File: config.mk
export PLATFORM = ihp-sg13g2
export DESIGN_NAME = dmem_port_arbiter
export DESIGN_NICKNAME = d
export VERILOG_FILES = /design/src/rtl/dmem_port_arbiter.sv
export SDC_FILE = /design/constraint.sdc
export NUM_CORES = 1
export LEC_CHECK = 0
export ABC_AREA = 1
export CORE_AREA = 17 17 90 93
export DETAILED_ROUTE_END_ITERATION = 10
export DIE_AREA = 0 0 107 110
export DONT_BUFFER_PORTS = 1
export GPL_TIMING_DRIVEN = 0
export PLACE_DENSITY_LB_ADDON = 0.25
export SYNTH_ARGS = -nofsm -noshare
export SYNTH_HDL_FRONTEND = slang
export SYNTH_SLANG_ARGS = --single-unit
File: constraint.sdc
create_clock -name clk -period 2.9 [get_ports clk]
set_input_delay 0.145 -clock clk [delete_from_list [all_inputs] [get_ports clk]]
set_output_delay 0.145 -clock clk [all_outputs]
set_load 0.05 [all_outputs]
File: src/rtl/dmem_port_arbiter.sv
// Two-requester arbiter for the single data-memory port: one transaction in flight,
// read responses routed to their issuer, and a lock that keeps the grant for AMO sequences.
module dmem_port_arbiter #(
  parameter int ADDR_W = 32,
  parameter int DATA_W = 32,
  parameter int SIZE_W = 2
) (
  input  logic              clk,
  input  logic              rst_n,
  input  logic              s0_req_valid,
  output logic              s0_req_ready,
  input  logic              s0_req_wen,
  input  logic [ADDR_W-1:0] s0_req_addr,
  input  logic [DATA_W-1:0] s0_req_wdata,
  input  logic [SIZE_W-1:0] s0_req_wmask,
  input  logic              s0_req_lock,
  output logic              s0_resp_valid,
  output logic [DATA_W-1:0] s0_resp_rdata,
  input  logic              s1_req_valid,
  output logic              s1_req_ready,
  input  logic              s1_req_wen,
  input  logic [ADDR_W-1:0] s1_req_addr,
  input  logic [DATA_W-1:0] s1_req_wdata,
  input  logic [SIZE_W-1:0] s1_req_wmask,
  input  logic              s1_req_lock,
  output logic              s1_resp_valid,
  output logic [DATA_W-1:0] s1_resp_rdata,
  output logic              m_req_valid,
  input  logic              m_req_ready,
  output logic              m_req_wen,
  output logic [ADDR_W-1:0] m_req_addr,
  output logic [DATA_W-1:0] m_req_wdata,
  output logic [SIZE_W-1:0] m_req_wmask,
  input  logic              m_resp_valid,
  input  logic [DATA_W-1:0] m_resp_rdata,
  output logic              busy,
  output logic              owner
);

  typedef enum logic {IDLE, WAIT_RESP} state_t;

  state_t state, state_nxt;
  logic   last_grant, hold, lock_valid, lock_owner, resp_owner, owner_q;
  logic   grant, sel_valid, sel_wen, sel_lock, accept, idle;

  assign idle = (state == IDLE);

  // Stalled request keeps its grant first, then the lock, then round-robin.
  always_comb begin
    grant = owner_q;
    if (hold)                             grant = owner_q;
    else if (lock_valid)                  grant = lock_owner;
    else if (s0_req_valid && s1_req_valid) grant = ~last_grant;
    else if (s1_req_valid)                grant = 1'b1;
    else if (s0_req_valid)                grant = 1'b0;
  end

  assign sel_valid   = grant ? s1_req_valid : s0_req_valid;
  assign sel_wen     = grant ? s1_req_wen   : s0_req_wen;
  assign sel_lock    = grant ? s1_req_lock  : s0_req_lock;
  assign m_req_wen   = sel_wen;
  assign m_req_addr  = grant ? s1_req_addr  : s0_req_addr;
  assign m_req_wdata = grant ? s1_req_wdata : s0_req_wdata;
  assign m_req_wmask = grant ? s1_req_wmask : s0_req_wmask;
  assign m_req_valid = sel_valid && idle;
  assign accept      = m_req_valid && m_req_ready;

  assign s0_req_ready = m_req_ready && !grant && idle;
  assign s1_req_ready = m_req_ready &&  grant && idle;

  assign s0_resp_valid = !idle && m_resp_valid && !resp_owner;
  assign s1_resp_valid = !idle && m_resp_valid &&  resp_owner;
  assign s0_resp_rdata = m_resp_rdata;
  assign s1_resp_rdata = m_resp_rdata;

  assign busy  = !idle;
  assign owner = (hold || lock_valid) ? owner_q : grant;

  always_ff @(posedge clk or negedge rst_n) begin
    if (!rst_n) state <= IDLE;
    else        state <= state_nxt;
  end

  always_comb begin
    state_nxt = state;
    case (state)
      IDLE:      if (accept && !sel_wen) state_nxt = WAIT_RESP;
      WAIT_RESP: if (m_resp_valid)       state_nxt = IDLE;
      default:   state_nxt = IDLE;
    endcase
  end

  always_ff @(posedge clk or negedge rst_n) begin
    if (!rst_n) begin
      last_grant <= 1'b1;
      hold       <= 1'b0;
      lock_valid <= 1'b0;
      lock_owner <= 1'b0;
      resp_owner <= 1'b0;
      owner_q    <= 1'b0;
    end else if (idle) begin
      owner_q <= grant;
      hold    <= m_req_valid && !m_req_ready;
      if (accept) begin
        last_grant <= grant;
        if (!sel_wen) resp_owner <= grant;
        // Only an unlocked request from the lock holder releases the lock.
        if (sel_lock) begin
          lock_valid <= 1'b1;
          lock_owner <= grant;
        end else if (grant == lock_owner) begin
          lock_valid <= 1'b0;
        end
      end
    end
  end

endmodule

After elaboration in Yosys (flattened, before gate mapping)
Cells that the tools add are included.

operators by class
  multiplexer cells = 17
  reduce and logical (&&, ||, !) cells = 22
  equality and inequality tests = 1
  bitwise gates (word level) = 3

operator list
  kind                                number
  two-way mux 32 bit                  2
  two-way mux 1 bit                   13
  logical AND 1 bit                   12
  AND reduction 3 bit                 3
  zero test 1 bit                     4
  NOT 1 bit                           3
  two-way mux 2 bit                   1
  one-hot mux 1 bit (2 select lines)  1
  AND reduction 2 bit                 1
  nonzero test 2 bit                  1
  == test 1 bit                       1
  logical OR 1 bit                    1

storage, ports and cells
  register bits after elaboration = 7
  input port bits = 174
  word-level logic and storage cells = 50

Longest topological paths before layout
Gate-level depths: netlist of run 1.

  word-level depth = 11
  mapped depth = 12
  mapped depth without buffers = 11

Least setup slack after synthesis of run 1
Ideal clock, no wire load.

  path kind = flip-flop to flip-flop
  start point = reg hold
  end point = reg hold
  library setup time = 0.128 ns
  slack = 1.742 ns
  data required time = 2.772 ns
  arrival time = 1.030 ns
  buffers on the path = 0
  period minus slack after synthesis = 1.158 ns
  cell stages (with the launch flop) = 10
  cell sequence = dfrbpq_1 > inv_4 > nand2_2 > nor2_2 > nand2_2 > nand2_2 > nand2_2 > a21oi_1 > nand2_1 > o21ai_1

on the way
  longest elaborated chain between the ends = 4

RTL lines
  what                    RTL line  RTL
  start, declared         43        logic last_grant, hold, lock_valid, lock_owner, resp_owner, owner_q;
  start signal, assigned  103       hold <= m_req_valid && !m_req_ready;
  two-way mux 1 bit       51        if (hold) grant = owner_q;
  two-way mux 1 bit       58        assign sel_valid = grant ? s1_req_valid : s0_req_valid;
  logical AND 1 bit       65        assign m_req_valid = sel_valid && idle;
  via m_req_valid         28        output logic m_req_valid,
  logical AND 1 bit       103

The timed path passes the listed nets, and every way through them passes these cells.
A chain may end at the register's enable or synchronous reset.

Final worst setup path of run 1
  start point = reg hold
  end point = out m_req_wdata[27]

on the way
  longest elaborated chain between the ends = 2

RTL lines
  what                RTL line  RTL
  two-way mux 1 bit   51
  two-way mux 32 bit  63        assign m_req_wdata = grant ? s1_req_wdata : s0_req_wdata;
  end, declared       32        output logic [DATA_W-1:0] m_req_wdata,

No other way between the ends.

==> impl_metrics.json, run 1 <==
{
  "status": "finished clean",
  "synth_top_area_share_pct": 37.7,
  "critPathMaxStageDelay_ns": 0.34,
  "wl_metal2_um": 5540,
  "clkPwrFrac_pct": 2.8,
  "syn_inst": 208,
  "gr-usage-all-layers_pct": 11.8,
  "multiInputGateArea_mm2": 0.00164,
  "syn_avg_cell_area_um2": 13.4,
  "post-synth-top-count-cell": "buf_1",
  "synthTopCellsByCount": "buf_1, mux2_1, nand2_1, inv_1, mux2_2",
  "grt_pass1_vias": 1375,
  "ir_worst_vdd_mv": 5.63,
  "syn_to_final_growth_pct": 3.84,
  "finalHoldViolCount": 0,
  "cp_max_fo": 8,
  "diodes": 0,
  "yosys_register_bits": 7,
  "final_util_pct": 55.6,
  "gr-total-overflow": 0,
  "routed_wl_um": 11500,
  "worstMarginPinSlew_ns": 0.696,
  "vias": 1427,
  "fmax_mhz": 438,
  "portBuffers": 0,
  "post-cts-setup-buffer-count": 0,
  "htreeDepth": 1,
  "period_minus_slack_ns": 2.28,
  "required_ns": 2.76,
  "grt_max_degree": 11,
  "end_kind": "output pin",
  "clockBufferDepth": 2,
  "fillerInstances": 286,
  "crit_buf_inv": 7,
  "power_density_mw_per_mm2": 794,
  "die_w_um": 107,
  "cts_tree": "done",
  "cts_hold_buf": 0,
  "antenna_left": 0,
  "wl_metal4_um": 219,
  "clock_skew_ns": 0.00505,
  "root_buffer": "buf_4",
  "postCtsResizedCells": 0,
  "critical_path.top_delay_family": "buffers and inverters",
  "cap_violations": 0,
  "rsz0062_at_grt": "false",
  "crit_chain": "inv_4 -> nand2_2 -> nor2_2 -> nand2_2 -> nand2_2 -> buf_8 -> buf_1 -> buf_16 -> buf_1 -> buf_16 -> buf_1 -> mux2_1",
  "grt_pass1_wl_um": 14700,
  "setup_viol_count_final": 0,
  "num-nets-final": 395,
  "cts_buffers": 3,
  "yosysTopAreaCell": "mux2_1",
  "p_seq_share_pct": 9.9,
  "clk_latency_ns": 0.16,
  "power.switching_mw": 1.34,
  "period_share_pct": 78.7,
  "initial_utilization_pct": 53.6,
  "comb_power_share_pct": 87.3,
  "place_hpwl_um": 10900,
  "ios": 312,
  "finalMaxSlewViolations": 0,
  "finalSetupTns_ns": 0,
  "rows": 19,
  "drc": 0,
  "viasPerCell": 6.49,
  "p_leak_nw": 166,
  "drv_fanout": 0,
  "nWellTaps": 0,
  "drive_gt1_share_pct": 15.0,
  "hold_path_class": "in2reg",
  "synth_seq_area_share_pct": 12.3,
  "regArea_um2": 343,
  "critPathKind": "reg2out",
  "maxSlewHeadroom_pct": 72.2,
  "clock-sinks": 7,
  "yosys_warnings": 1,
  "drt_first_pass_iters": 4,
  "synthTopCellsByArea": "mux2_1, buf_1, dfrbpq_1",
  "wire_per_inst_um": 52.4,
  "netSwitchingFraction_pct": 58.5,
  "synth.distinct_cells": 21,
  "synth_fp_nets": 382,
  "critical_path.slowest_cell": "mux2_1",
  "path_clk_slew_ns": 0.04,
  "die_h_um": 110,
  "die-area_mm2": 0.0118,
  "drt_first_iter_violations": 58,
  "route.metal3.wl_um": 5760,
  "core_area_mm2": 0.00521,
  "place_congestion": 0.758,
  "p_int_mw": 0.954,
  "grt_antenna_before_repair": 0,
  "start_kind": "register",
  "worst_ep_arrival_time_ns": 2.14,
  "ys.flop_type": "dfrbpq_1",
  "syn_area_mm2": 0.00279
}
## through the flow
stage / total power, mW / instance area [um2] / hold slack, ns / std cells / worst slack [ns]
finish: 2.30 / 2900 / 0.0611 / 220 / 0.618
global route: 2.39 / 2900 / 0.0581 / 220 / 0.471
CTS: 2.29 / 2860 / 0.0598 / 215 / 0.590
detailed placement: 2.23 / 2810 / 0.233 / 211 / 0.786
global placement: 2.19 / 2790 / 0.224 / 208 / 1.64
floorplan: 2.05 / 2790 / 0.219 / 208 / 1.74
## cell usage in the layout, fill, tap and decap left out, types with 3 or more instances in the layout
cell / instances
buf_1: 72
mux2_1: 58
nand2_1: 18
inv_1: 12
mux2_2: 8
nand2_2: 7
nor2_1: 7
dfrbpq_1: 7
buf_8: 5
o21ai_1: 5
buf_16: 3
nand3_1: 3
buf_4: 3
## kinds of logic after synthesis
| kind of cell | share of synthesized area (%) |
|---|---|
| AND/OR/NAND/NOR | 12.6 |
| multiplexers | 43.5 |
| buffers and inverters | 28.8 |
| AO/OA/AOI/OAI | 2.80 |
| flip-flops | 12.3 |
## per-layer routing
| metal | track usage, % | vias up | share of wire (%) |
|---|---|---|---|
| Metal1 | - | 653 | - |
| Metal2 | 28.2 | 738 | 48 |
| Metal3 | 19.4 | 36 | 50 |
| Metal4 | 0.277 | 0 | 1.9 |
| Metal5 | 0 | - | 0 |
## path summary, 6_finish.rpt
kind / startpoint / to / slack [ns] / cells past startpoint
max: hold / m_req_wdata[27] / 0.62 / 12
min: m_resp_valid / state / 0.06 / 1
max reg2reg: hold / lock_owner / 1.22 / 12
min reg2reg: lock_valid / lock_valid / 0.30 / 2
max in group asynchronous: rst_n / last_grant / 2.80 / 0
min in group asynchronous: rst_n / owner_q / 0.07 / 0
## cell type report
type / instances / area share, %
Buffer: 72 / 24.8
Clock buffer: 3 / 1.50
Clock inverter: 1 / 0.188
Inverter: 14 / 2.94
Multi-Input combinational cell: 115 / 56.7
Sequential cell: 7 / 11.8
Timing Repair Buffer: 8 / 2.01
## flip-flops by register name, indices dropped and copies added, names as in the netlist
signal,count
hold,1
last_grant,1
lock_owner,1
lock_valid,1
owner_q,1
resp_owner,1
state,1
## power groups by stage
| stage | logic [mW] | registers, mW | clock network, mW |
|---|---|---|---|
| 2_1_floorplan | 1.82 | 0.224 | 0 |
| 3_3_place_gp | 1.96 | 0.229 | 0 |
| 3_5_place_dp | 2.00 | 0.230 | 0 |
| 4_1_cts | 2.00 | 0.228 | 0.0644 |
| 5_1_grt | 2.09 | 0.232 | 0.0691 |
| 6_report | 2.01 | 0.228 | 0.0641 |
No activity file was read; power rests on OpenSTA's default activity.
==> run 2: changes to the inputs <==
==> constraint.sdc (replaced) <==
create_clock -name clk -period 2.3 [get_ports clk]
set_input_delay 0.115 -clock clk [delete_from_list [all_inputs] [get_ports clk]]
set_output_delay 0.115 -clock clk [all_outputs]
set_load 0.05 [all_outputs]
==> run 2 against run 1 <==
- sequential power rose by 26%
- non-clock buffer count did not move
- setup slack got worse by 0.43 ns
- core utilization barely moved
- register-to-register slack got worse by 0.46 ns
- cell count did not move
==> impl_metrics.json, run 2 (synthesized netlist as in run 1, its figures left out) <==
{
  "path_clk_slew_ns": 0.04,
  "period_share_pct": 91.6,
  "critical_path.slowest_cell": "mux2_1",
  "rr_worst_depth": 12,
  "clk_latency_ns": 0.16,
  "vias": 1429,
  "wl_metal2_um": 5540,
  "rsz0062_at_grt": "false",
  "layout_commonest_cell": "buf_1",
  "post-cts-setup-buffer-count": 0,
  "grt_pass1_vias": 1375,
  "cp_max_fo": 8,
  "r2r_end": "lock_owner",
  "maxSlewHeadroom_pct": 72.2,
  "clock_skew_ns": 0.00505,
  "finalMaxSlewViolations": 0,
  "ios": 312,
  "grt_antenna_before_repair": 0,
  "syn_to_final_growth_pct": 3.90,
  "p_leak_nw": 167,
  "initial_utilization_pct": 53.6,
  "ir_worst_vdd_mv": 7.73,
  "drt_first_pass_iters": 4,
  "cts_buffers": 3,
  "final_util_pct": 55.7,
  "place_congestion": 0.758,
  "status": "finished clean",
  "start_kind": "register",
  "rows": 19,
  "drive_gt1_share_pct": 15.5,
  "hp-start": "m_resp_valid",
  "die_w_um": 107,
  "clock-sinks": 7,
  "core_area_mm2": 0.00521,
  "finalSetupTns_ns": 0,
  "hold_path_class": "in2reg",
  "reg2reg_from": "hold",
  "cap_violations": 0,
  "period_minus_slack_ns": 2.11,
  "root_buffer": "buf_4",
  "end_kind": "output pin",
  "num-nets-final": 395,
  "portBuffers": 0,
  "die_h_um": 110,
  "worst_ep_arrival_time_ns": 1.99,
  "drt_first_iter_violations": 59,
  "cts_tree": "done",
  "wl_metal4_um": 219,
  "final_cell_mix": "buf_1, mux2_1, nand2_1",
  "gr-total-overflow": 0,
  "drv_fanout": 0,
  "worstMarginPinSlew_ns": 0.696,
  "power_density_mw_per_mm2": 999,
  "antenna_left": 0,
  "crit_chain": "inv_4 -> nand2_2 -> nor2_2 -> nand2_2 -> nand2_2 -> buf_8 -> buf_2 -> buf_16 -> buf_1 -> buf_16 -> buf_1 -> mux2_1",
  "crit_buf_inv": 7,
  "gr-usage-all-layers_pct": 11.8,
  "min_to": "state",
  "place_hpwl_um": 10900,
  "htreeDepth": 1,
  "grt_pass1_wl_um": 14700,
  "drc": 0,
  "required_ns": 2.18,
  "critPathMaxStageDelay_ns": 0.34,
  "route.metal3.wl_um": 5760,
  "wire_per_inst_um": 52.4,
  "routed_wl_um": 11500,
  "die-area_mm2": 0.0118,
  "fmax_mhz": 474,
  "critPathKind": "reg2out",
  "hold_path_depth": 1,
  "critical_path.top_delay_family": "buffers and inverters",
  "clockBufferDepth": 2,
  "reg2reg_slack_ns": 0.76,
  "diodes": 0,
  "setup_viol_count_final": 0,
  "viasPerCell": 6.50,
  "finalHoldViolCount": 0,
  "nWellTaps": 0,
  "crit_top_cell": "nand2_2",
  "grt_max_degree": 11,
  "cp.depth": 12
}
## run 2: cell types whose count changed in the layout (fill, tap and decap cells not counted)
cell / previous run / this run
buf_1: 72 / 71
buf_2: 0 / 1
## run 2: per-stage QoR
stage	cells	power (mW)	worst slack [ns]	cell area [um2]	hold slack, ns
2_1_floorplan	208	2.58	1.14	2790	0.189
3_3_place_gp	208	2.76	1.04	2790	0.194
3_5_place_dp	211	2.81	0.216	2810	0.203
4_1_cts	215	2.89	0.0204	2860	0.0298
5_1_grt	220	3.01	0.0701	2900	0.0281
6_report	220	2.90	0.192	2900	0.0311
## run 2: per-layer routing
layer	share of wire, %	global-route usage [%]	vias up
Metal5	0	0	-
Metal2	48	28.2	740
Metal1	-	-	653
Metal4	1.9	0.277	0
Metal3	50	19.4	36
## run 2: worst max-delay path by stage
| stage | to | slack (ns) | from |
|---|---|---|---|
| 3_3_place_gp | hold | 1.04 | hold |
| 6_report | m_req_wdata[27] | 0.19 | hold |
| 5_1_grt | m_req_wdata[28] | 0.07 | hold |
| 3_5_place_dp | m_req_wdata[27] | 0.22 | hold |
| 2_1_floorplan | hold | 1.14 | hold |
| 4_1_cts | m_req_wdata[27] | 0.02 | hold |
## run 2: timing repair
item,4_1_cts,5_1_grt
endpoints found under the hold margin,0,0
gates resized for setup,0,1
setup endpoints to repair,0,16
hold buffers,0,0
## run 2: worst register-to-register path, stage by stage (launching register included)
cell	delay, ns
dfrbpq_1	0.20
inv_4	0.04
nand2_2	0.06
nor2_2	0.06
nand2_2	0.08
nand2_2	0.06
buf_8	0.08
buf_2	0.18
buf_16	0.12
buf_1	0.26
buf_16	0.15
nand3_1	0.07
nand2_1	0.05
## run 2: cell type report
type / count / area (um2)
sequential: 7 / 343
buffer: 72 / 719
multi-input combinational: 115 / 1640
clock buffer: 3 / 43.5
inverter: 14 / 85.3
fill: 286 / 2310
timing repair buffer: 8 / 59.9
clock inverter: 1 / 5.44
## run 2: power breakdown
group          total (mW)  switching (mW)  internal [mW]
clock              0.0807          0.0317         0.0490
sequential          0.288          0.0429          0.245
combinational        2.53            1.62          0.905
total                2.90            1.70           1.20
==> run 3: changes to the inputs <==
==> constraint.sdc (replaced) <==
create_clock -name clk -period 2.3 [get_ports clk]
set_input_delay 0.46 -clock clk [delete_from_list [all_inputs] [get_ports clk]]
set_output_delay 0.46 -clock clk [all_outputs]
set_load 0.05 [all_outputs]
==> run 3 against run 2 <==
- core utilization grew 0.77 points
- register-to-register slack gained 0.20 ns
- critical path type is now in2out
- combinational power grew 2%
- largest power group unchanged
- routed wire length grew 1.8%
- die area is the same
- sequential share of layout area shrank 0.16 points
==> impl_metrics.json, run 3 (synthesized netlist as in run 1, its figures left out) <==
{
  "status": "finished clean",
  "ios": 312,
  "finalMaxSlewViolations": 0,
  "reg2reg_slack_ns": 0.96,
  "portBuffers": 0,
  "reg2reg_from": "hold",
  "post_dp_cell_area_mm2": 0.00281,
  "start_kind": "input pin",
  "cts_buffers": 3,
  "initial_utilization_pct": 53.6,
  "wire_per_inst_um": 53.3,
  "fmax_mhz": 453,
  "p_leak_nw": 164,
  "min_to": "lock_valid",
  "cts_hold_buf": 0,
  "crit_chain": "inv_2 -> nand2_1 -> nand2b_2 -> nand2_2 -> nand2_2 -> buf_8 -> buf_4 -> buf_16 -> buf_2 -> buf_16 -> buf_2 -> mux2_2",
  "netSwitchingFraction_pct": 58.0,
  "comb_power_share_pct": 87.4,
  "vias": 1430,
  "maxSlewHeadroom_pct": 72.2,
  "grt_antenna_before_repair": 0,
  "gr-total-overflow": 0,
  "clockBufferDepth": 2,
  "drt_first_pass_iters": 4,
  "core_area_mm2": 0.00521,
  "power_density_mw_per_mm2": 999,
  "critPathKind": "in2out",
  "drt_first_iter_violations": 70,
  "clk_latency_ns": 0.16,
  "r2r_end": "lock_owner",
  "grt_pass1_vias": 1368,
  "cts_tree": "done",
  "final.setup.worst_slack_ns": 0.0939,
  "period_share_pct": 95.9,
  "power.switching_mw": 1.70,
  "rows": 19,
  "diodes": 0,
  "instances_no_fill": 220,
  "required_ns": 1.84,
  "nWellTaps": 0,
  "final_cell_mix": "buf_1, mux2_1, mux2_2",
  "cp_max_fo": 8,
  "htreeDepth": 1,
  "end_kind": "output pin",
  "hold_path_class": "reg2reg",
  "clkPwrFrac_pct": 2.8,
  "critical_path.slowest_cell": "mux2_2",
  "place_hpwl_um": 10900,
  "viasPerCell": 6.50,
  "ir_worst_vdd_mv": 8.34,
  "fillerInstances": 286,
  "antenna_left": 0,
  "worstMarginPinSlew_ns": 0.696,
  "routed_wl_um": 11700,
  "grt_max_degree": 11,
  "cap_violations": 0,
  "syn_to_final_growth_pct": 5.33,
  "layout_commonest_cell": "buf_1",
  "die_h_um": 110,
  "critPathMaxStageDelay_ns": 0.29,
  "placedCellCount": 211,
  "grt_pass1_wl_um": 14700,
  "clock-sinks": 7,
  "p_seq_share_pct": 9.8,
  "finalPower_mw": 2.94,
  "die-area_mm2": 0.0118,
  "period_minus_slack_ns": 2.21,
  "gr-usage-all-layers_pct": 11.8,
  "hp-start": "lock_valid",
  "root_buffer": "buf_4",
  "path_clk_slew_ns": 0.03,
  "hold_path_depth": 2,
  "num-nets-final": 395,
  "worst_ep_arrival_time_ns": 1.75,
  "setup_viol_count_final": 0,
  "final_area_mm2": 0.00294,
  "drv_fanout": 0,
  "drive_gt1_share_pct": 24.1,
  "finalHoldViolCount": 0,
  "rr_worst_depth": 12,
  "drc": 0,
  "die_w_um": 107,
  "p_int_mw": 1.23,
  "place_congestion": 0.758,
  "rsz0062_at_grt": "false",
  "dp_slack_ns": -0.362,
  "clock_skew_ns": 0.00506
}
-- run 3: worst max-delay path by stage --
stage / startpoint / endpoint / slack, ns
2_1_floorplan: s0_req_valid / s0_req_ready / 0.57
3_3_place_gp: s0_req_valid / s0_req_ready / 0.51
3_5_place_dp: s0_req_valid / m_req_wdata[27] / -0.36
4_1_cts: s0_req_valid / m_req_wdata[27] / 0.02
5_1_grt: s0_req_valid / m_req_wdata[13] / 0.01
6_report: s0_req_valid / m_req_wdata[13] / 0.09
-- run 3: final cells by class --
type | instances | area [um2] | share of cell area [%]
multi-input combinational | 115 | 1670 | 56.9
buffer | 72 | 719 | 24.5
sequential | 7 | 343 | 11.7
inverter | 14 | 85.3 | 2.90
timing repair buffer | 8 | 70.8 | 2.41
clock buffer | 3 | 43.5 | 1.48
clock inverter | 1 | 5.44 | 0.185
-- run 3: layer usage --
| metal | vias to the layer above | routed length (um) | track usage (%) |
|---|---|---|---|
| Metal1 | 653 | - | - |
| Metal2 | 739 | 5680 | 28.4 |
| Metal3 | 38 | 5790 | 19.3 |
| Metal4 | 0 | 260 | 0.277 |
| Metal5 | - | 0 | 0 |
-- run 3: what timing repair did --
item / in CTS / in global routing
setup buffers: 0 / 0
resized for setup: 11 / 10
setup endpoints to repair: 25 / 16
-- run 3: metrics by stage --
stage                     utilization (%)  TNS (ns)  hold WS (ns)
after floorplan                         -         0         0.274
after global placement               53.6         0         0.287
after detailed placement             54.0     -4.46         0.290
after CTS                            55.3         0         0.300
after global routing                 56.4         0         0.319
final                                56.4         0         0.300
-- run 3: critical path, delay by kind of cell --
family                 cells  cell delay [ns]
muxes                      1             0.29
buffers and inverters      7             0.77
and+or+nand+nor            4             0.22
-- run 3: power groups by stage --
| stage | clock (mW) | combinational (mW) | sequential, mW |
|---|---|---|---|
| after floorplan | 0 | 2.30 | 0.283 |
| after global placement | 0 | 2.47 | 0.289 |
| after detailed placement | 0 | 2.52 | 0.290 |
| after CTS | 0.0812 | 2.53 | 0.288 |
| after global routing | 0.0871 | 2.67 | 0.292 |
| final | 0.0807 | 2.57 | 0.288 |
